## config.mk

```make
export PLATFORM = ihp-sg13g2
export DESIGN_NAME = mc_controller
export DESIGN_NICKNAME = d
export VERILOG_FILES = /design/src/rtl/mc_defs.sv /design/src/rtl/instr_class.sv /design/src/rtl/mc_controller.sv
export SDC_FILE = /design/constraint.sdc
export NUM_CORES = 1
export LEC_CHECK = 0
export ABC_AREA = 0
export BUFFER_PORTS_ARGS = -buffer_cell sg13g2_buf_2
export CORE_AREA = 18 18 81 84
export DETAILED_ROUTE_END_ITERATION = 10
export DIE_AREA = 0 0 99 102
export MAX_ROUTING_LAYER = Metal4
export PLACE_DENSITY = 0.61
export REMOVE_ABC_BUFFERS = 1
export SYNTH_ARGS = -nofsm -noshare
export SYNTH_HDL_FRONTEND = slang
export SYNTH_HIERARCHICAL = 1
export SYNTH_SLANG_ARGS = --single-unit
```

## constraint.sdc

```tcl
create_clock -name clk -period 3.8 [get_ports clk]
set_clock_uncertainty 0.1 [all_clocks]
set_input_delay 0.57 -clock clk [delete_from_list [all_inputs] [get_ports clk]]
set_output_delay 0.57 -clock clk [all_outputs]
set_load 0.1 [all_outputs]
```

## src/rtl/mc_defs.sv

```systemverilog
// mc_defs: shared encodings for the multi-cycle MIPS sequencing controller.
// Holds the state encoding, ALU op / NPC mode / mux-select codes, the
// opcode and func constants, the decoded instruction class, and the
// bundle of control outputs the controller drives each cycle.
package mc_defs;

  typedef enum logic [2:0] {
    FETCH  = 3'd0,
    DECODE = 3'd1,
    EXEC   = 3'd2,
    MEM    = 3'd3,
    WB     = 3'd4
  } state_t;

  typedef enum logic [3:0] {
    RTYPE_ADD,
    RTYPE_SUB,
    ORI,
    LUI,
    LW,
    SW,
    BEQ,
    JAL,
    JR,
    NOP
  } instr_class_t;

  // ALU operations
  localparam logic [5:0] ALU_ADD   = 6'd0;
  localparam logic [5:0] ALU_SUB   = 6'd1;
  localparam logic [5:0] ALU_OR    = 6'd2;
  localparam logic [5:0] ALU_LUI   = 6'd3;
  localparam logic [5:0] ALU_EQ    = 6'd4;
  localparam logic [5:0] ALU_PASSA = 6'd5;

  // NPC modes
  localparam logic [2:0] MODE_PC4    = 3'd0;
  localparam logic [2:0] MODE_BRANCH = 3'd1;
  localparam logic [2:0] MODE_JIDX   = 3'd2;
  localparam logic [2:0] MODE_ALU    = 3'd3;

  // ALU A select
  localparam logic [2:0] A_RDATA1 = 3'd0;
  localparam logic [2:0] A_PC     = 3'd1;

  // ALU B select
  localparam logic [2:0] B_RDATA2 = 3'd0;
  localparam logic [2:0] B_ZEXT   = 3'd1;
  localparam logic [2:0] B_SEXT   = 3'd2;
  localparam logic [2:0] B_FOUR   = 3'd3;

  // Register write target / data selects
  localparam logic [2:0] WT_RD  = 3'd0;
  localparam logic [2:0] WT_RT  = 3'd1;
  localparam logic [2:0] WT_RA  = 3'd2;
  localparam logic [2:0] WD_ALU = 3'd0;
  localparam logic [2:0] WD_MEM = 3'd1;

  // Opcodes and R-type function codes
  localparam logic [5:0] OP_RTYPE = 6'h00;
  localparam logic [5:0] OP_ORI   = 6'h0d;
  localparam logic [5:0] OP_LUI   = 6'h0f;
  localparam logic [5:0] OP_LW    = 6'h23;
  localparam logic [5:0] OP_SW    = 6'h2b;
  localparam logic [5:0] OP_BEQ   = 6'h04;
  localparam logic [5:0] OP_JAL   = 6'h03;
  localparam logic [5:0] FN_ADDU  = 6'h21;
  localparam logic [5:0] FN_SUBU  = 6'h23;
  localparam logic [5:0] FN_JR    = 6'h08;

  // Every control output the controller drives in one cycle.
  typedef struct packed {
    logic       ir_we;
    logic       pc_we;
    logic       grf_we;
    logic       mem_write;
    logic       mem_read;
    logic       instr_done;
    logic [2:0] a_sel;
    logic [2:0] b_sel;
    logic [2:0] wt_sel;
    logic [2:0] wd_sel;
    logic [5:0] alu_op;
    logic [2:0] mode;
  } ctrl_t;

  localparam ctrl_t CTRL_IDLE = '0;

  // ALU operand selects and operation for a class's execute step. Also
  // reused in MEM/WB so the per-cycle ALU register keeps the same value
  // while the memory access or write-back completes.
  function automatic ctrl_t alu_setup(input instr_class_t c);
    ctrl_t r;
    r        = CTRL_IDLE;
    r.a_sel  = A_RDATA1;
    r.b_sel  = B_RDATA2;
    r.alu_op = ALU_ADD;
    case (c)
      RTYPE_SUB: r.alu_op = ALU_SUB;
      ORI: begin
        r.b_sel  = B_ZEXT;
        r.alu_op = ALU_OR;
      end
      LUI: begin
        r.b_sel  = B_ZEXT;
        r.alu_op = ALU_LUI;
      end
      LW, SW:    r.b_sel  = B_SEXT;
      BEQ:       r.alu_op = ALU_EQ;
      JR:        r.alu_op = ALU_PASSA;
      default:   ;
    endcase
    return r;
  endfunction

endpackage

```

## src/rtl/instr_class.sv

```systemverilog
// instr_class: purely combinational opcode/func decoder.
// Ports:
//   opcode  in  6  instruction opcode field
//   func    in  6  R-type function field
//   iclass  out    decoded instruction class (NOP for anything unsupported)
module instr_class
  import mc_defs::*;
(
  input  logic [5:0]   opcode,
  input  logic [5:0]   func,
  output instr_class_t iclass
);

  // NOTE: every always_comb output gets a default before the case, so no
  // path leaves it unassigned and no latch is inferred.
  always_comb begin
    iclass = NOP;
    case (opcode)
      OP_RTYPE: begin
        case (func)
          FN_ADDU: iclass = RTYPE_ADD;
          FN_SUBU: iclass = RTYPE_SUB;
          FN_JR:   iclass = JR;
          default: iclass = NOP;
        endcase
      end
      OP_ORI:  iclass = ORI;
      OP_LUI:  iclass = LUI;
      OP_LW:   iclass = LW;
      OP_SW:   iclass = SW;
      OP_BEQ:  iclass = BEQ;
      OP_JAL:  iclass = JAL;
      default: iclass = NOP;
    endcase
  end

endmodule

```

## src/rtl/mc_controller.sv

```systemverilog
// mc_controller: multi-cycle sequencing controller for the MIPS datapath.
// Steps each instruction through FETCH/DECODE/EXEC/MEM/WB and drives the
// datapath's mux selects, ALU op, NPC mode and write enables. Outputs are
// combinational in the current state and the decoded instruction class.
// Ports:
//   clk, reset            clock (rising edge) and async active-high reset
//   opcode, func          instruction fields from the IR splitter
//   logicOutput           ALU compare result (resolved inside the NPC unit)
//   memReady              memory completed the current access
//   irWE, pcWE, grfWE     IR / PC / register-file write enables
//   memWrite, memRead     data memory requests (MEM cycle only)
//   AChoose, BChoose      ALU operand selects
//   wtChoose, wdataChoose register write target / data selects
//   aluOp, mode           ALU operation and NPC mode
//   state                 current state, for debug
//   instrDone             pulse in each instruction's final cycle
module mc_controller
  import mc_defs::*;
(
  input  logic       clk,
  input  logic       reset,
  input  logic [5:0] opcode,
  input  logic [5:0] func,
  input  logic       logicOutput,
  input  logic       memReady,
  output logic       irWE,
  output logic       pcWE,
  output logic       grfWE,
  output logic       memWrite,
  output logic       memRead,
  output logic [2:0] AChoose,
  output logic [2:0] BChoose,
  output logic [2:0] wtChoose,
  output logic [2:0] wdataChoose,
  output logic [5:0] aluOp,
  output logic [2:0] mode,
  output logic [2:0] state,
  output logic       instrDone
);

  instr_class_t iclass;
  state_t       state_q;
  ctrl_t        ctrl;
  ctrl_t        ctrl_out;

  instr_class u_instr_class (
    .opcode (opcode),
    .func   (func),
    .iclass (iclass)
  );

  // The branch decision is taken by the NPC unit in branch mode; the
  // controller asserts the same controls whether or not beq is taken.
  logic unused_logic_output;
  assign unused_logic_output = logicOutput;

  // NOTE: state is sequential, so it is updated with non-blocking
  // assignments only.
  always_ff @(posedge clk or posedge reset) begin
    if (reset) begin
      state_q <= FETCH;
    end else begin
      case (state_q)
        FETCH:  state_q <= DECODE;
        DECODE: begin
          case (iclass)
            NOP:     state_q <= FETCH;
            JAL:     state_q <= WB;
            default: state_q <= EXEC;
          endcase
        end
        EXEC: begin
          case (iclass)
            RTYPE_ADD, RTYPE_SUB, ORI, LUI: state_q <= WB;
            LW, SW:                         state_q <= MEM;
            default:                        state_q <= FETCH;
          endcase
        end
        MEM: begin
          // Hold until the memory signals completion.
          if (memReady) begin
            state_q <= (iclass == LW) ? WB : FETCH;
          end
        end
        WB:      state_q <= FETCH;
        default: state_q <= FETCH;
      endcase
    end
  end

  always_comb begin
    ctrl = CTRL_IDLE;
    case (state_q)
      FETCH: ctrl.ir_we = 1'b1;

      DECODE: begin
        if (iclass == NOP) begin
          ctrl.pc_we      = 1'b1;
          ctrl.instr_done = 1'b1;
        end
      end

      EXEC: begin
        ctrl = alu_setup(iclass);
        if (iclass == BEQ || iclass == JR) begin
          ctrl.mode       = (iclass == BEQ) ? MODE_BRANCH : MODE_ALU;
          ctrl.pc_we      = 1'b1;
          ctrl.instr_done = 1'b1;
        end
      end

      MEM: begin
        ctrl           = alu_setup(iclass);
        ctrl.mem_read  = (iclass == LW);
        ctrl.mem_write = (iclass == SW);
        // sw finishes in MEM, but only once the write has been accepted.
        if (iclass == SW && memReady) begin
          ctrl.pc_we      = 1'b1;
          ctrl.instr_done = 1'b1;
        end
      end

      WB: begin
        if (iclass == JAL) begin
          // Link value pc+4 goes through the ALU into $31.
          ctrl.a_sel  = A_PC;
          ctrl.b_sel  = B_FOUR;
          ctrl.alu_op = ALU_ADD;
          ctrl.wt_sel = WT_RA;
          ctrl.wd_sel = WD_ALU;
          ctrl.mode   = MODE_JIDX;
        end else begin
          ctrl        = alu_setup(iclass);
          ctrl.wt_sel = (iclass == RTYPE_ADD || iclass == RTYPE_SUB) ? WT_RD : WT_RT;
          ctrl.wd_sel = (iclass == LW) ? WD_MEM : WD_ALU;
        end
        ctrl.grf_we     = 1'b1;
        ctrl.pc_we      = 1'b1;
        ctrl.instr_done = 1'b1;
      end

      default: ctrl = CTRL_IDLE;
    endcase
  end

  // Reset overrides everything combinationally, so an instruction aborted
  // mid-flight can never complete a PC update or register write.
  assign ctrl_out = reset ? CTRL_IDLE : ctrl;

  assign irWE        = ctrl_out.ir_we;
  assign pcWE        = ctrl_out.pc_we;
  assign grfWE       = ctrl_out.grf_we;
  assign memWrite    = ctrl_out.mem_write;
  assign memRead     = ctrl_out.mem_read;
  assign instrDone   = ctrl_out.instr_done;
  assign AChoose     = ctrl_out.a_sel;
  assign BChoose     = ctrl_out.b_sel;
  assign wtChoose    = ctrl_out.wt_sel;
  assign wdataChoose = ctrl_out.wd_sel;
  assign aluOp       = ctrl_out.alu_op;
  assign mode        = ctrl_out.mode;
  assign state       = state_q;

endmodule

```

## ihp-sg13g2_excerpts/config.mk

```make
# Some lines of ihp-sg13g2/config.mk
# A value set with ?= is a default, which the design's own settings replace.
export DONT_USE_CELLS += \
sg13g2_lgcp_1 \
sg13g2_sighold \
sg13g2_slgcp_1 \
sg13g2_dfrbp_2
export IO_PLACER_V ?= Metal2
export IO_PLACER_H ?= Metal3
export CORE_MARGIN ?= 17.5
export PLACE_DENSITY ?= 0.65
export MIN_ROUTING_LAYER    ?= Metal2
export MAX_ROUTING_LAYER    ?= Metal5
```

## ihp-sg13g2_excerpts/tech.lef

```lef
# Some lines of ihp-sg13g2/lef/sg13g2_tech.lef
LAYER Metal2
  TYPE ROUTING ;
  DIRECTION VERTICAL ;
  PITCH 0.48 ;
  WIDTH 0.20 ;
END Metal2
LAYER Metal3
  TYPE ROUTING ;
  DIRECTION HORIZONTAL ;
  PITCH 0.42 ;
  WIDTH 0.20 ;
END Metal3
LAYER Metal4
  TYPE ROUTING ;
  DIRECTION VERTICAL ;
  PITCH 0.48 ;
  WIDTH 0.20 ;
END Metal4
LAYER Metal5
  TYPE ROUTING ;
  DIRECTION HORIZONTAL ;
  PITCH 0.42 ;
  WIDTH 0.20 ;
END Metal5
# Some lines of ihp-sg13g2/lef/sg13g2_stdcell.lef
SITE CoreSite
  CLASS CORE ;
  SIZE 0.48 BY 3.78 ;
END CoreSite
```

## ihp-sg13g2_excerpts/setRC.tcl

```tcl
# Some lines of ihp-sg13g2/setRC.tcl
# kohm/um and pF/um, for estimates until the routed wires are extracted.
set_layer_rc -layer Metal2 -resistance 2.53519E-03 -capacitance 1.69121E-04
set_layer_rc -layer Metal3 -resistance 1.54329E-03 -capacitance 1.82832E-04
set_layer_rc -layer Metal4 -resistance 6.31424E-04 -capacitance 1.66454E-04
set_layer_rc -layer Metal5 -resistance 6.84051E-04 -capacitance 8.57431E-05
set_wire_rc -signal -resistance 2.07259E-03 -capacitance 1.73072E-04
set_wire_rc -clock -resistance 2.48603E-03 -capacitance 1.44812E-04
```

## ihp-sg13g2_excerpts/cells.lib

```liberty
/* Excerpt of the cell library that the flow read, with its values unchanged. It holds, for a
   selection of cell families, the type with the most instances after synthesis of the first run.
   Some cells of the worst setup path after synthesis of the first run are included. Some of that
   path's arcs have their delay table, in full. Further tables are examples, with their first few
   index points only. Everything else is left out. */
/* ihp-sg13g2/lib/sg13g2_stdcell_typ_1p20V_25C.lib */
library (sg13g2_stdcell_typ_1p20V_25C) {
  delay_model : table_lookup;
  capacitive_load_unit (1,pf);
  leakage_power_unit : "1pW";
  time_unit : "1ns";
  voltage_unit : "1V";
  input_threshold_pct_fall : 50;
  input_threshold_pct_rise : 50;
  nom_temperature : 25;
  nom_voltage : 1.2;
  output_threshold_pct_fall : 50;
  output_threshold_pct_rise : 50;
  slew_lower_threshold_pct_fall : 20;
  slew_lower_threshold_pct_rise : 20;
  slew_upper_threshold_pct_fall : 80;
  slew_upper_threshold_pct_rise : 80;
  operating_conditions (sg13g2_stdcell_typ_1p20V_25C) {
    process : 1;
    temperature : 25;
    voltage : 1.2;
  }
  power_lut_template (POWER_7x7ds1) {
    variable_1 : input_transition_time;
    variable_2 : total_output_net_capacitance;
  }
  lu_table_template (TIMING_DELAY_7x7ds1) {
    variable_1 : input_net_transition;
    variable_2 : total_output_net_capacitance;
  }
  cell (sg13g2_buf_1) {
    area : 7.2576;
    cell_leakage_power : 110.317;
    pin (X) {
      direction : "output";
      function : "A";
      internal_power () {
        related_pin : "A";
        rise_power (POWER_7x7ds1) {
          index_1 ("0.0186, 0.0966, 0.174");
          index_2 ("0.001, 0.0234, 0.039");
          values ( \
            "0.00571442, 0.00612442, 0.00611389", \
            "0.00544305, 0.00577911, 0.00585591", \
            "0.00548104, 0.00572757, 0.00573619" \
          );
        }
      }
    }
    pin (A) {
      direction : "input";
      capacitance : 0.00226339;
    }
  }
  cell (sg13g2_nand2b_1) {
    area : 9.072;
    cell_leakage_power : 128.618;
    pin (Y) {
      direction : "output";
      function : "!(!A_N*B)";
      timing () {
        related_pin : "B";
        timing_sense : negative_unate;
        timing_type : combinational;
        cell_fall (TIMING_DELAY_7x7ds1) {
          index_1 ("0.0186, 0.0966, 0.174, 0.3294, 0.6408, 1.263, 2.5074");
          index_2 ("0.001, 0.0234, 0.039, 0.0648, 0.108, 0.18, 0.3");
          values ( \
            "0.0378554, 0.132506, 0.196462, 0.302053, 0.478916, 0.773413, 1.26427", \
            "0.0611691, 0.167966, 0.232847, 0.338875, 0.515902, 0.81089, 1.30158", \
            "0.0754259, 0.198831, 0.266945, 0.37446, 0.551809, 0.846785, 1.33795", \
            "0.0940075, 0.24977, 0.326231, 0.441276, 0.622631, 0.918241, 1.40941", \
            "0.118875, 0.329258, 0.423382, 0.556032, 0.754215, 1.0608, 1.55492", \
            "0.15409, 0.447406, 0.570418, 0.737968, 0.97323, 1.31611, 1.83709", \
            "0.205912, 0.609021, 0.783527, 1.00924, 1.31097, 1.72908, 2.32408" \
          );
        }
      }
      internal_power () {
        related_pin : "B";
        rise_power (POWER_7x7ds1) {
          index_1 ("0.0186, 0.0966, 0.174");
          index_2 ("0.001, 0.0234, 0.039");
          values ( \
            "0.00203708, 0.00218975, 0.00216363", \
            "0.00189283, 0.00205823, 0.00208232", \
            "0.00202284, 0.00199807, 0.00203456" \
          );
        }
      }
    }
    pin (A_N) {
      direction : "input";
      capacitance : 0.00224218;
    }
    pin (B) {
      direction : "input";
      capacitance : 0.00302537;
    }
  }
  cell (sg13g2_nor4_2) {
    area : 21.7728;
    pin (Y) {
      direction : "output";
      function : "!(A+B+C+D)";
      timing () {
        related_pin : "C";
        timing_sense : negative_unate;
        timing_type : combinational;
        cell_rise (TIMING_DELAY_7x7ds1) {
          index_1 ("0.0186, 0.0966, 0.174, 0.3294, 0.6408, 1.263, 2.5074");
          index_2 ("0.001, 0.0468, 0.078, 0.1296, 0.216, 0.36, 0.6");
          values ( \
            "0.0914896, 0.366506, 0.550948, 0.855455, 1.36546, 2.2153, 3.6316", \
            "0.115165, 0.392629, 0.577629, 0.883228, 1.39341, 2.24354, 3.6603", \
            "0.13108, 0.416917, 0.602156, 0.908036, 1.41844, 2.26848, 3.6865", \
            "0.153907, 0.466131, 0.653109, 0.959166, 1.47017, 2.32141, 3.73868", \
            "0.184139, 0.555214, 0.753106, 1.06475, 1.57717, 2.42881, 3.84633", \
            "0.230443, 0.693614, 0.92144, 1.25852, 1.78741, 2.64101, 4.05772", \
            "0.308915, 0.898428, 1.17894, 1.57503, 2.16212, 3.05847, 4.48963" \
          );
        }
      }
    }
    pin (A) {
      direction : "input";
      capacitance : 0.00575888;
    }
    pin (B) {
      direction : "input";
      capacitance : 0.00571716;
    }
    pin (C) {
      direction : "input";
      capacitance : 0.00567206;
    }
    pin (D) {
      direction : "input";
      capacitance : 0.00553397;
    }
  }
  cell (sg13g2_o21ai_1) {
    area : 9.072;
    cell_leakage_power : 126.64;
    pin (Y) {
      direction : "output";
      function : "!((A1+A2)*B1)";
    }
    pin (A1) {
      direction : "input";
      capacitance : 0.00337155;
    }
    pin (A2) {
      direction : "input";
      capacitance : 0.0033406;
    }
    pin (B1) {
      direction : "input";
      capacitance : 0.00320963;
    }
  }
  cell (sg13g2_or3_1) {
    area : 12.7008;
    pin (X) {
      direction : "output";
      function : "(A+B+C)";
      timing () {
        related_pin : "B";
        timing_sense : positive_unate;
        timing_type : combinational;
        cell_rise (TIMING_DELAY_7x7ds1) {
          index_1 ("0.0186, 0.0966, 0.174, 0.3294, 0.6408, 1.263, 2.5074");
          index_2 ("0.001, 0.0234, 0.039, 0.0648, 0.108, 0.18, 0.3");
          values ( \
            "0.0619402, 0.128653, 0.172164, 0.243598, 0.363272, 0.562185, 0.893444", \
            "0.100845, 0.168181, 0.211721, 0.283231, 0.402853, 0.602032, 0.933461", \
            "0.126526, 0.195142, 0.23864, 0.310164, 0.429851, 0.628781, 0.960133", \
            "0.163857, 0.234807, 0.278529, 0.349822, 0.469597, 0.668609, 0.99984", \
            "0.215214, 0.293916, 0.336869, 0.407926, 0.527219, 0.72569, 1.05838", \
            "0.282335, 0.375686, 0.420568, 0.491051, 0.610327, 0.807465, 1.13818", \
            "0.368748, 0.485311, 0.533065, 0.603755, 0.722969, 0.921257, 1.25198" \
          );
        }
      }
    }
    pin (A) {
      direction : "input";
      capacitance : 0.00259423;
    }
    pin (B) {
      direction : "input";
      capacitance : 0.00252763;
    }
    pin (C) {
      direction : "input";
      capacitance : 0.00240308;
    }
  }
}
```

Use of the excerpt's cells after synthesis of the first run:

Cells by type
* buf_1: count 12, total area 87.1 um^2
* nand2b_1: count 10, total area 90.7 um^2
* o21ai_1: count 8, total area 72.6 um^2
* nor4_2: count 3, total area 65.3 um^2
* or3_1: count 3, total area 38.1 um^2
* types not in the excerpt (27): count 73, total area 872.6 um^2
* all cells: count 109, total area 1226.4 um^2

Worst setup path after synthesis of the first run, arc by arc:

Ideal clock, no wire load.

* path kind: input -> output
* arrival at the input port: 0.5700 ns

Arc by arc
* nor4_2: timing arc A to Y, transitions fall to rise, input transition 0.0000 ns, load 0.0090 pF, cell delay 0.1530 ns
* nand2_1: timing arc A to Y, transitions rise to fall, input transition 0.1361 ns, load 0.0057 pF, cell delay 0.0853 ns
* a21oi_1: timing arc B1 to Y, transitions fall to rise, input transition 0.0644 ns, load 0.0026 pF, cell delay 0.0699 ns
* or3_1: timing arc B to X, transitions rise to rise, input transition 0.0560 ns, load 0.0039 pF, cell delay 0.0892 ns
* buf_4: timing arc A to X, transitions rise to rise, input transition 0.0284 ns, load 0.0326 pF, cell delay 0.1019 ns
* nand2b_1: timing arc B to Y, transitions rise to fall, input transition 0.0494 ns, load 0.0056 pF, cell delay 0.0677 ns
* nor4_2: timing arc C to Y, transitions fall to rise, input transition 0.0498 ns, load 0.1031 pF, cell delay 0.7100 ns
* nand2_1: timing arc B to Y, transitions rise to fall, input transition 0.8985 ns, load 0.0029 pF, cell delay 0.1515 ns
* nand3b_1: timing arc C to Y, transitions fall to rise, input transition 0.1232 ns, load 0.1023 pF, cell delay 0.3745 ns
* buf_1: timing arc A to X, transitions rise to rise, input transition 0.4329 ns, load 0.1000 pF, cell delay 0.4307 ns

* arrival: 2.8037 ns
* required time: 3.1300 ns
* setup slack: 0.3263 ns

==> reports/qor.csv, run 1 <==
stage,metric,value,unit
global_routing,first-pass GRT wire length,5068,um
die,Rows,17,
drt,DRT antenna net count,0,
clocking,clk slew on worst S/H paths,0.03,ns
timing,Slew HR,87.52,%
clocking,post-cts repair resize count,0,
timing,Final setup viols,0,
setup_path,CP max stage cell,nor3_1,
timing,Peak Freq,0.3575,GHz
die,Die W,99,um
drt,Metal2 wire length,1747,um
timing,unrepaired setup endpoints after global routing,false,
cells_and_area,"most common cell after layout, fill and taps aside",buf_2,
yosys,register area share after synthesis,11.98,%
clocking,H-tree Lvls,1,
timing,minimum clock period,2.797,ns
global_routing,initial antenna violation count,0,
placed_design,routability cong.,0.6845,
clocking,Skew-Pair Late Insertion Delay,0.14,ns
yosys,Syn Inst Count,109,
pwr,VDD IR-drop max,770.2,uV
timing,Setup TNS,0,ns
clocking,clock sink count,3,
drt,DRC Markers,0,
die,die span in y,102,um
cells_and_area,fill count,292,
clocking,# Post-CTS Setup Buffers,0,
clocking,cts bufs inserted,3,
timing,Final Hold Vio Count,0,
drt,Routed WL,3241,um
drt,Avg WL per Cell,22.05,um
cells_and_area,most frequent cells in the layout,"buf_2, nand2b_1, tielo, o21ai_1, nor2_1",
cells_and_area,n_diodes,0,
clocking,Root Driver,buf_2,
yosys,Netlist cell types,32,
drt,drt pass-1 iters,4,
cells_and_area,Final nets,164,
yosys,Mapped Area,0.001227,mm^2
setup_path,Critical Path RT,3.13,ns
drt,vias per inst,5.408,
placed_design,Port Buffers,34,
global_routing,vias in the first global route,789,
die,Well Taps,0,
drt,Metal4 WL,52,um
global_routing,largest net degree at the start of global routing,9,
die,Starting Density,30.59,%
cells_and_area,Syn-to-layout area delta,24.56,%
placed_design,Post-DP HPWL,2774,um
cells_and_area,Finished Layout Cells,147,
setup_path,most numerous cell on the critical path,buf_2,
die,core area,0.004010,mm^2
placed_design,placed cells,143,
cells_and_area,"Core Util, Final",38.10,%
global_routing,GR Overflow Total,0,
die,Ports,46,
setup_path,crit-path cells,buf_2 -> buf_1 -> nor2_1 -> a21o_1 -> a22oi_1 -> nor3_1 -> nor2b_1 -> nand3_1 -> or2_1 -> a21oi_2 -> buf_2,
clocking,hold buffers post-CTS,0,
flow_run,max-cap violations,0,
worst_hold_path,min-delay worst type,flip-flop to flip-flop,
setup_path,CP Max Fanout,8,
yosys,Synth Warn #,4,
setup_path,crit path DAT,2.13,ns
status,outcome,"complete, no violations",
timing,Final period util,73.60,%
drt,Via Count,795,
cells_and_area,max reg flops,3,
clocking,CTS max path bufs,2,
timing,slew of the pin with the lowest slew margin,0.3130,ns
setup_path,CP endpoint kind,output pin,
die,area of the die,0.01010,mm^2
global_routing,GRT Total Usage,6.163,%
yosys,"Avg Cell Area, Syn",11.25,um^2
setup_path,critical path startpoint category,input pin,
setup_path,CP Class,input pin to output pin,
clocking,CTS tree,done,
timing,Final Slew Violations,0,
setup_path,"slowest stage delay, CP",0.28,ns
timing,Worst Hold Slack,0.3268,ns
yosys,Yosys reg bits,3,
timing,max-fanout violation count,0,
drt,Metal3 Routed Length,1442,um
drt,Iter 0 DRT Violations,39,
pwr,Lkg Pwr,157.8,nW
cells_and_area,fraction of layout cells with a size suffix above 1,34.01,%
pwr,Pwr Density,162.4,mW/mm^2
## cells by family (layout without fill, tap and decap cells)
group / count (synthesis) / in the layout / synth area share (%)
AOI/OAI and AO/OA: 22 / 22 / 18.34
DFF: 3 / 3 / 11.98
buffers and inverters: 20 / 49 / 14.35
other: 1 / 10 / 0.5918
muxes: 2 / 2 / 2.959
and+or+nand+nor: 61 / 61 / 51.78
## layer usage
metal	GRT usage, %	up-vias	share of wire, %
Metal4	0.1410	0	1.6
Metal2	11.33	350	54
Metal1	-	435	-
Metal5	-	-	0
Metal3	6.838	10	44
## path summary, 6_finish.rpt
check                                     start                   end  slack, ns  cells past startpoint
setup / recovery                      opcode[2]            BChoose[1]       1.00                     11
hold / removal             state[2]$_DFFE_PP0P_  state[1]$_DFFE_PP0P_       0.33                      2
max in group asynchronous                 reset  state[1]$_DFFE_PP0P_       2.94                      2
hold reg to reg            state[2]$_DFFE_PP0P_  state[1]$_DFFE_PP0P_       0.33                      2
min in group asynchronous                 reset  state[0]$_DFFE_PP0P_       0.64                      2
setup reg to reg           state[1]$_DFFE_PP0P_  state[2]$_DFFE_PP0P_       2.74                      5
## final cells by class
class | instances | area (um^2) | area share [%]
timing repair buffer | 40 | 352.0 | 23.04
sequential | 3 | 147.0 | 9.620
inverter | 5 | 27.22 | 1.781
clock buffer | 3 | 27.22 | 1.781
clock inverter | 1 | 5.443 | 0.3563
tie | 10 | 72.58 | 4.751
multi-input combinational | 85 | 896.3 | 58.67
## Yosys cell counts (all sizes together)
master	count	area, um^2
dfrbpq	3	147.0
nor2b	9	88.91
buf	15	148.8
nand3b	3	38.10
nor2	9	68.95
nand2b	12	119.8
a221oi	1	14.52
or4	1	16.33
inv	5	27.22
or2	2	18.14
o21ai	8	72.58
mux2	2	36.29
nor3	7	70.76
and2	2	18.14
a21o	2	27.22
nand3	3	27.22
tielo	1	7.258
or3	3	38.10
nand2	4	32.66
nor4	6	97.98
a22oi	3	32.55
a21oi	8	78.02
## stage by stage
stage	worst slack (ns)	cell area [um^2]	power, W
after floorplan	0.3383	1143	0.0001861
after global placement	1.058	1495	0.0002190
after detailed placement	0.9991	1495	0.0002214
after CTS	0.9999	1528	0.0002486
after global routing	0.8742	1528	0.0002610
final	1.003	1528	0.0002482
## worst max-delay path, delay by kind of cell
kind	cells	cell delay (ns)
compound gates	3	0.27
buf+inv	3	0.41
simple gates	5	0.87
## where the power goes
part,total [W],internal [W],switching [W]
registers,0.0000594,0.0000547,0.00000476
clock network,0.0000267,0.0000162,0.0000104
logic,0.000162,0.0000390,0.000123
No activity file was read; power rests on OpenSTA's default activity.
==> run 2, diff against run 1 <==
==> constraint.sdc (replaced) <==
create_clock -name clk -period 2.6 [get_ports clk]
set_clock_uncertainty 0.1 [all_clocks]
set_input_delay 0.39 -clock clk [delete_from_list [all_inputs] [get_ports clk]]
set_output_delay 0.39 -clock clk [all_outputs]
set_load 0.1 [all_outputs]
==> run 2 against run 1 <==
Net effect:
- total power up 46%
- critical endpoint is now pcWE
- largest cell class unchanged
- clock power up 40%
- combinational power up 43%
==> reports/qor.csv, run 2 (same netlist as run 1, synthesis figures left out) <==
stage,metric,value,unit
cells_and_area,fraction of layout cells with a size suffix above 1,33.56,%
setup_path,most numerous cell on the critical path,buf_2,
pwr,Sw Share,55.47,%
global_routing,vias in the first global route,813,
timing,Slew HR,88.30,%
drt,Via Count,789,
global_routing,first-pass GRT wire length,5234,um
placed_design,Port Buffers,34,
pwr,clock share of power,10.4,%
setup_path,crit-path cells,buf_2 -> nor4_2 -> a21oi_1 -> nor2_1 -> buf_1 -> mux2_1 -> nor2_2 -> nand3b_1 -> buf_2,
clocking,# Post-CTS Setup Buffers,0,
placed_design,routability cong.,0.6844,
timing,Setup TNS,0,ns
die,die span in y,102,um
timing,Final Hold Vio Count,0,
cells_and_area,Syn-to-layout area delta,25.74,%
die,Die W,99,um
timing,Peak Freq,0.4359,GHz
cells_and_area,most frequent cells in the layout,"buf_2, nand2b_1, tielo",
timing,slew of the pin with the lowest slew margin,0.2934,ns
drt,drt pass-1 iters,6,
cells_and_area,"most common cell after layout, fill and taps aside",buf_2,
placed_design,Post-Place Cell Area,0.001510,mm^2
setup_path,R2R cell count,5,
timing,Final setup viols,0,
timing,Final period util,88.23,%
cells_and_area,Finished Layout Cells,149,
die,Well Taps,0,
drt,DRT antenna net count,0,
pwr,Psw,0.0002005,W
setup_path,crit path DAT,1.80,ns
clocking,clock sink count,3,
clocking,hold buffers post-CTS,0,
clocking,Skew-Pair Late Insertion Delay,0.13,ns
die,core area,0.004010,mm^2
pwr,internal power,0.0001608,W
global_routing,GRT Total Usage,6.379,%
cells_and_area,n_diodes,0,
timing,max-fanout violation count,0,
status,outcome,"complete, no violations",
clocking,post-cts repair resize count,0,
placed_design,Post-DP HPWL,2827,um
clocking,Root Driver,buf_2,
cells_and_area,max reg flops,3,
die,Starting Density,30.59,%
setup_path,CP Max Fanout,8,
drt,Avg WL per Cell,22.03,um
flow_run,max-cap violations,0,
pwr,Seq pwr share,25.6,%
cells_and_area,fill count,293,
setup_path,Critical Path RT,2.11,ns
cells_and_area,Final nets,166,
drt,DRC Markers,0,
die,Rows,17,
setup_path,CP max stage cell,nor2_1,
setup_path,"slowest stage delay, CP",0.25,ns
worst_hold_path,min-delay worst type,flip-flop to flip-flop,
global_routing,initial antenna violation count,0,
pwr,power share of the combinational group,64.0,%
timing,minimum clock period,2.294,ns
clocking,CTS tree,done,
cells_and_area,"Core Util, Final",38.46,%
setup_path,CP endpoint kind,output pin,
clocking,CTS max path bufs,2,
clocking,cts bufs inserted,3,
clocking,clk slew on worst S/H paths,0.03,ns
timing,unrepaired setup endpoints after global routing,false,
pwr,Lkg Pwr,155.6,nW
worst_hold_path,Hold Crit Depth,1,
drt,Iter 0 DRT Violations,42,
global_routing,largest net degree at the start of global routing,9,
timing,Final Slew Violations,0,
setup_path,CP Class,input pin to output pin,
clocking,H-tree Lvls,1,
placed_design,placed cells,145,
global_routing,GR Overflow Total,0,
setup_path,critical path startpoint category,input pin,
die,Ports,46,
cells_and_area,fin area,0.001542,mm^2
drt,Routed WL,3282,um
pwr,Pwr Density,234.4,mW/mm^2
die,area of the die,0.01010,mm^2
pwr,VDD IR-drop max,994.5,uV
drt,vias per inst,5.295,
==> run 2: changes by cell type in the layout (fill, tap and decap cells not counted) <==
cell,change
buf_1,+2
==> run 2: final timing paths <==
| path | slack [ns] | to | start |
|---|---|---|---|
| worst max-delay path | 0.31 | pcWE | opcode[0] |
| worst min-delay path | 0.28 | state[0]$_DFFE_PP0P_ | state[0]$_DFFE_PP0P_ |
| worst max register to register | 1.59 | state[2]$_DFFE_PP0P_ | state[2]$_DFFE_PP0P_ |
| worst min register to register | 0.28 | state[0]$_DFFE_PP0P_ | state[0]$_DFFE_PP0P_ |
| max in group asynchronous | 1.91 | state[1]$_DFFE_PP0P_ | reset |
| min in group asynchronous | 0.47 | state[2]$_DFFE_PP0P_ | reset |
==> run 2: power by group through the flow <==
stage	clock [W]	sequential [W]	combinational, W
2_1_floorplan	0	0.000138	0.000134
6_report	0.0000375	0.0000927	0.000231
3_5_place_dp	0	0.0000937	0.000231
3_3_place_gp	0	0.0000929	0.000228
4_1_cts	0.0000388	0.0000929	0.000231
5_1_grt	0.0000438	0.0000941	0.000246
==> run 2: layout make-up <==
cell class              instances  area [um^2]  share of cell area [%]
flip-flops and latches          3        147.0                   9.529
clock buffers                   3        27.22                   1.765
repair buffers                 42        366.5                   23.76
multi-input cells              85        896.3                   58.12
clock inverters                 1        5.443                  0.3529
inverters                       5        27.22                   1.765
tie cells                      10        72.58                   4.706
==> run 2: layer usage <==
metal   vias to the layer above  global-route usage, %  routed length [um]
Metal2                      333                  12.69                1833
Metal4                        0                      0                  81
Metal1                      441                      -                   -
Metal5                        -                      -                   0
Metal3                       15                  6.429                1367
==> run 2: worst max-delay path, delay by kind of cell <==
family          cells  cell delay [ns]
mux                 1             0.21
simple gates        4             0.61
buf+inv             3             0.49
compound gates      1             0.10
==> run 2: through the flow <==
stage,total power (W),hold WS (ns),setup WS [ns]
3_5_place_dp,0.0003247,0.2803,0.3068
2_1_floorplan,0.0002720,0.4213,-0.5017
3_3_place_gp,0.0003209,0.2742,0.3151
6_report,0.0003615,0.2828,0.3059
4_1_cts,0.0003631,0.2867,0.2857
5_1_grt,0.0003837,0.3095,0.1662
==> run 3, diff against run 2 <==
--- a/config.mk
+++ b/config.mk
@@ -7,11 +7,12 @@
 export LEC_CHECK = 0
 export ABC_AREA = 0
 export BUFFER_PORTS_ARGS = -buffer_cell sg13g2_buf_2
-export CORE_AREA = 18 18 81 84
+export CORE_AREA = 20 20 83 86
 export DETAILED_ROUTE_END_ITERATION = 10
-export DIE_AREA = 0 0 99 102
+export DIE_AREA = 0 0 103 106
 export MAX_ROUTING_LAYER = Metal4
-export PLACE_DENSITY = 0.61
+export PLACE_DENSITY = 0.63
+export RECOVER_POWER = 50
 export REMOVE_ABC_BUFFERS = 1
 export SYNTH_ARGS = -nofsm -noshare
 export SYNTH_HDL_FRONTEND = slang
==> constraint.sdc (replaced) <==
create_clock -name clk -period 2 [get_ports clk]
set_clock_uncertainty 0.1 [all_clocks]
set_input_delay 0.3 -clock clk [delete_from_list [all_inputs] [get_ports clk]]
set_output_delay 0.3 -clock clk [all_outputs]
set_load 0.1 [all_outputs]
==> run 3 against run 2 <==
Net effect:
- sequential power increased by 23%
- core utilization increased by 23 points
- die area increased by 8.1%
- critical path type unchanged
==> reports/qor.csv, run 3 (same netlist as run 1, synthesis figures left out) <==
stage,metric,value,unit
status,outcome,"complete, no violations",
pwr,VDD IR-drop max,1508,uV
setup_path,crit path DAT,1.55,ns
die,area of the die,0.01092,mm^2
setup_path,CP Max Fanout,4,
placed_design,Port Buffers,34,
setup_path,critical path startpoint category,input pin,
pwr,Pwr Density,233.1,mW/mm^2
die,Rows,16,
die,core area,0.003774,mm^2
cells_and_area,n_diodes,0,
drt,Avg WL per Cell,22.73,um
global_routing,GRT Total Usage,6.497,%
timing,minimum clock period,1.952,ns
cells_and_area,fill count,221,
setup_path,CP max stage cell,mux2_1,
drt,DRC Markers,0,
drt,vias per inst,5.403,
global_routing,GR Overflow Total,0,
flow_run,max-cap violations,0,
timing,unrepaired setup endpoints after global routing,true,
clocking,hold buffers post-CTS,0,
drt,DRT antenna net count,0,
cells_and_area,"most common cell after layout, fill and taps aside",buf_1,
clocking,clock sink count,3,
cells_and_area,Sequential Area,147.0,um^2
drt,Via Count,951,
drt,Iter 0 DRT Violations,115,
cells_and_area,area of the multi-input gates,954.4,um^2
setup_path,"delay-heaviest family, CP",buffers and inverters,
cells_and_area,Final nets,193,
setup_path,CP Buf/Inv Count,5,
timing,Slew HR,82.82,%
clocking,CTS max path bufs,2,
timing,Final Hold Vio Count,0,
clocking,clk slew on worst S/H paths,0.03,ns
global_routing,first-pass GRT wire length,5522,um
cells_and_area,fin area,0.002317,mm^2
placed_design,Post-DP HPWL,3191,um
setup_path,Critical Path RT,1.60,ns
placed_design,Post-Place Cell Area,0.002012,mm^2
clocking,cts bufs inserted,3,
clocking,Skew-Pair Late Insertion Delay,0.13,ns
timing,slew of the pin with the lowest slew margin,0.4308,ns
die,Well Taps,0,
die,Ports,46,
timing,Final Slew Violations,0,
setup_path,"slowest stage delay, CP",0.18,ns
timing,Final setup viols,0,
cells_and_area,most frequent cells in the layout,"buf_1, buf_2, buf_16, nand2b_1, tielo",
timing,Final period util,97.59,%
die,die span in y,106,um
cells_and_area,fraction of layout cells with a size suffix above 1,37.50,%
global_routing,vias in the first global route,898,
timing,max-fanout violation count,0,
cells_and_area,max reg flops,3,
clocking,CTS tree,done,
worst_hold_path,min-delay worst type,input pin to flip-flop,
timing,Peak Freq,0.5123,GHz
placed_design,routability cong.,0.6815,
clocking,H-tree Lvls,1,
setup_path,crit-path cells,buf_16 -> buf_1 -> nor2b_2 -> mux2_1 -> a21oi_2 -> or3_1 -> nand2b_1 -> mux2_1 -> buf_2 -> nor2_2 -> nand3b_1 -> buf_4 -> buf_16,
die,Die W,103,um
setup_path,CP endpoint kind,output pin,
global_routing,initial antenna violation count,0,
pwr,Lkg Pwr,115.0,nW
die,Starting Density,32.50,%
clocking,Root Driver,buf_2,
pwr,total power,0.0005400,W
drt,Routed WL,4001,um
setup_path,CP Class,input pin to output pin,
global_routing,largest net degree at the start of global routing,9,
cells_and_area,Syn-to-layout area delta,88.91,%
drt,drt pass-1 iters,4,
==> run 3: changes by cell type in the layout (fill, tap and decap cells not counted), sizes merged <==
cell	before	now
buf	45	72
==> run 3: report_power, final <==
group           total, W  switching, W  internal (W)
Combinational   0.000376      0.000249      0.000127
Sequential      0.000114     0.0000104      0.000104
Clock          0.0000492     0.0000184     0.0000307
Total           0.000540      0.000278      0.000262
==> run 3: timing repair <==
action,in CTS,in global routing
endpoints found under the setup margin,5,12
setup buffers,1,10
gates resized for setup,3,27
pin swaps,0,12
==> run 3: final cells by class <==
cell class	count	share of cell area, %
multi-input cells	85	41.19
clock buffers	3	1.175
clock inverters	1	0.2349
repair buffers	69	46.67
flip-flops and latches	3	6.343
tie cells	10	3.132
inverters	5	1.253
==> run 3: metrics by stage <==
step           util (%)  cells  setup WS (ns)  hold slack [ns]  setup TNS (ns)
2_1_floorplan         -    103        -0.9217           0.3313          -3.671
3_3_place_gp      53.32    161       0.001712           0.3124               0
3_5_place_dp      53.32    161       -0.07626           0.3200         -0.1867
4_1_cts           54.86    166        0.01162           0.2908               0
5_1_grt           61.39    176       -0.05791           0.3110         -0.2113
6_report          61.39    176        0.04812           0.2928               0
==> run 3: tightest hold or removal path, stage by stage <==
cell     delay, ns
buf_2         0.07
a21oi_1       0.07
o21ai_1       0.05
==> run 3: path summary, 6_finish.rpt <==
kind / start / depth (start not counted) / slack, ns / end
max in group asynchronous: reset / 2 / 1.42 / state[0]$_DFFE_PP0P_
worst min register to register: state[2]$_DFFE_PP0P_ / 2 / 0.35 / state[1]$_DFFE_PP0P_
worst min-delay path: memReady / 3 / 0.29 / state[2]$_DFFE_PP0P_
min in group asynchronous: reset / 2 / 0.36 / state[1]$_DFFE_PP0P_
worst max-delay path: opcode[5] / 13 / 0.05 / pcWE
worst max register to register: state[0]$_DFFE_PP0P_ / 5 / 0.92 / state[2]$_DFFE_PP0P_
==> run 3: metal layers <==
metal / track usage (%) / wire length (um) / share of wire [%]
Metal5: - / 0 / 0
Metal2: 12.14 / 2209 / 55
Metal3: 7.110 / 1660 / 41
Metal4: 0 / 130 / 3.2
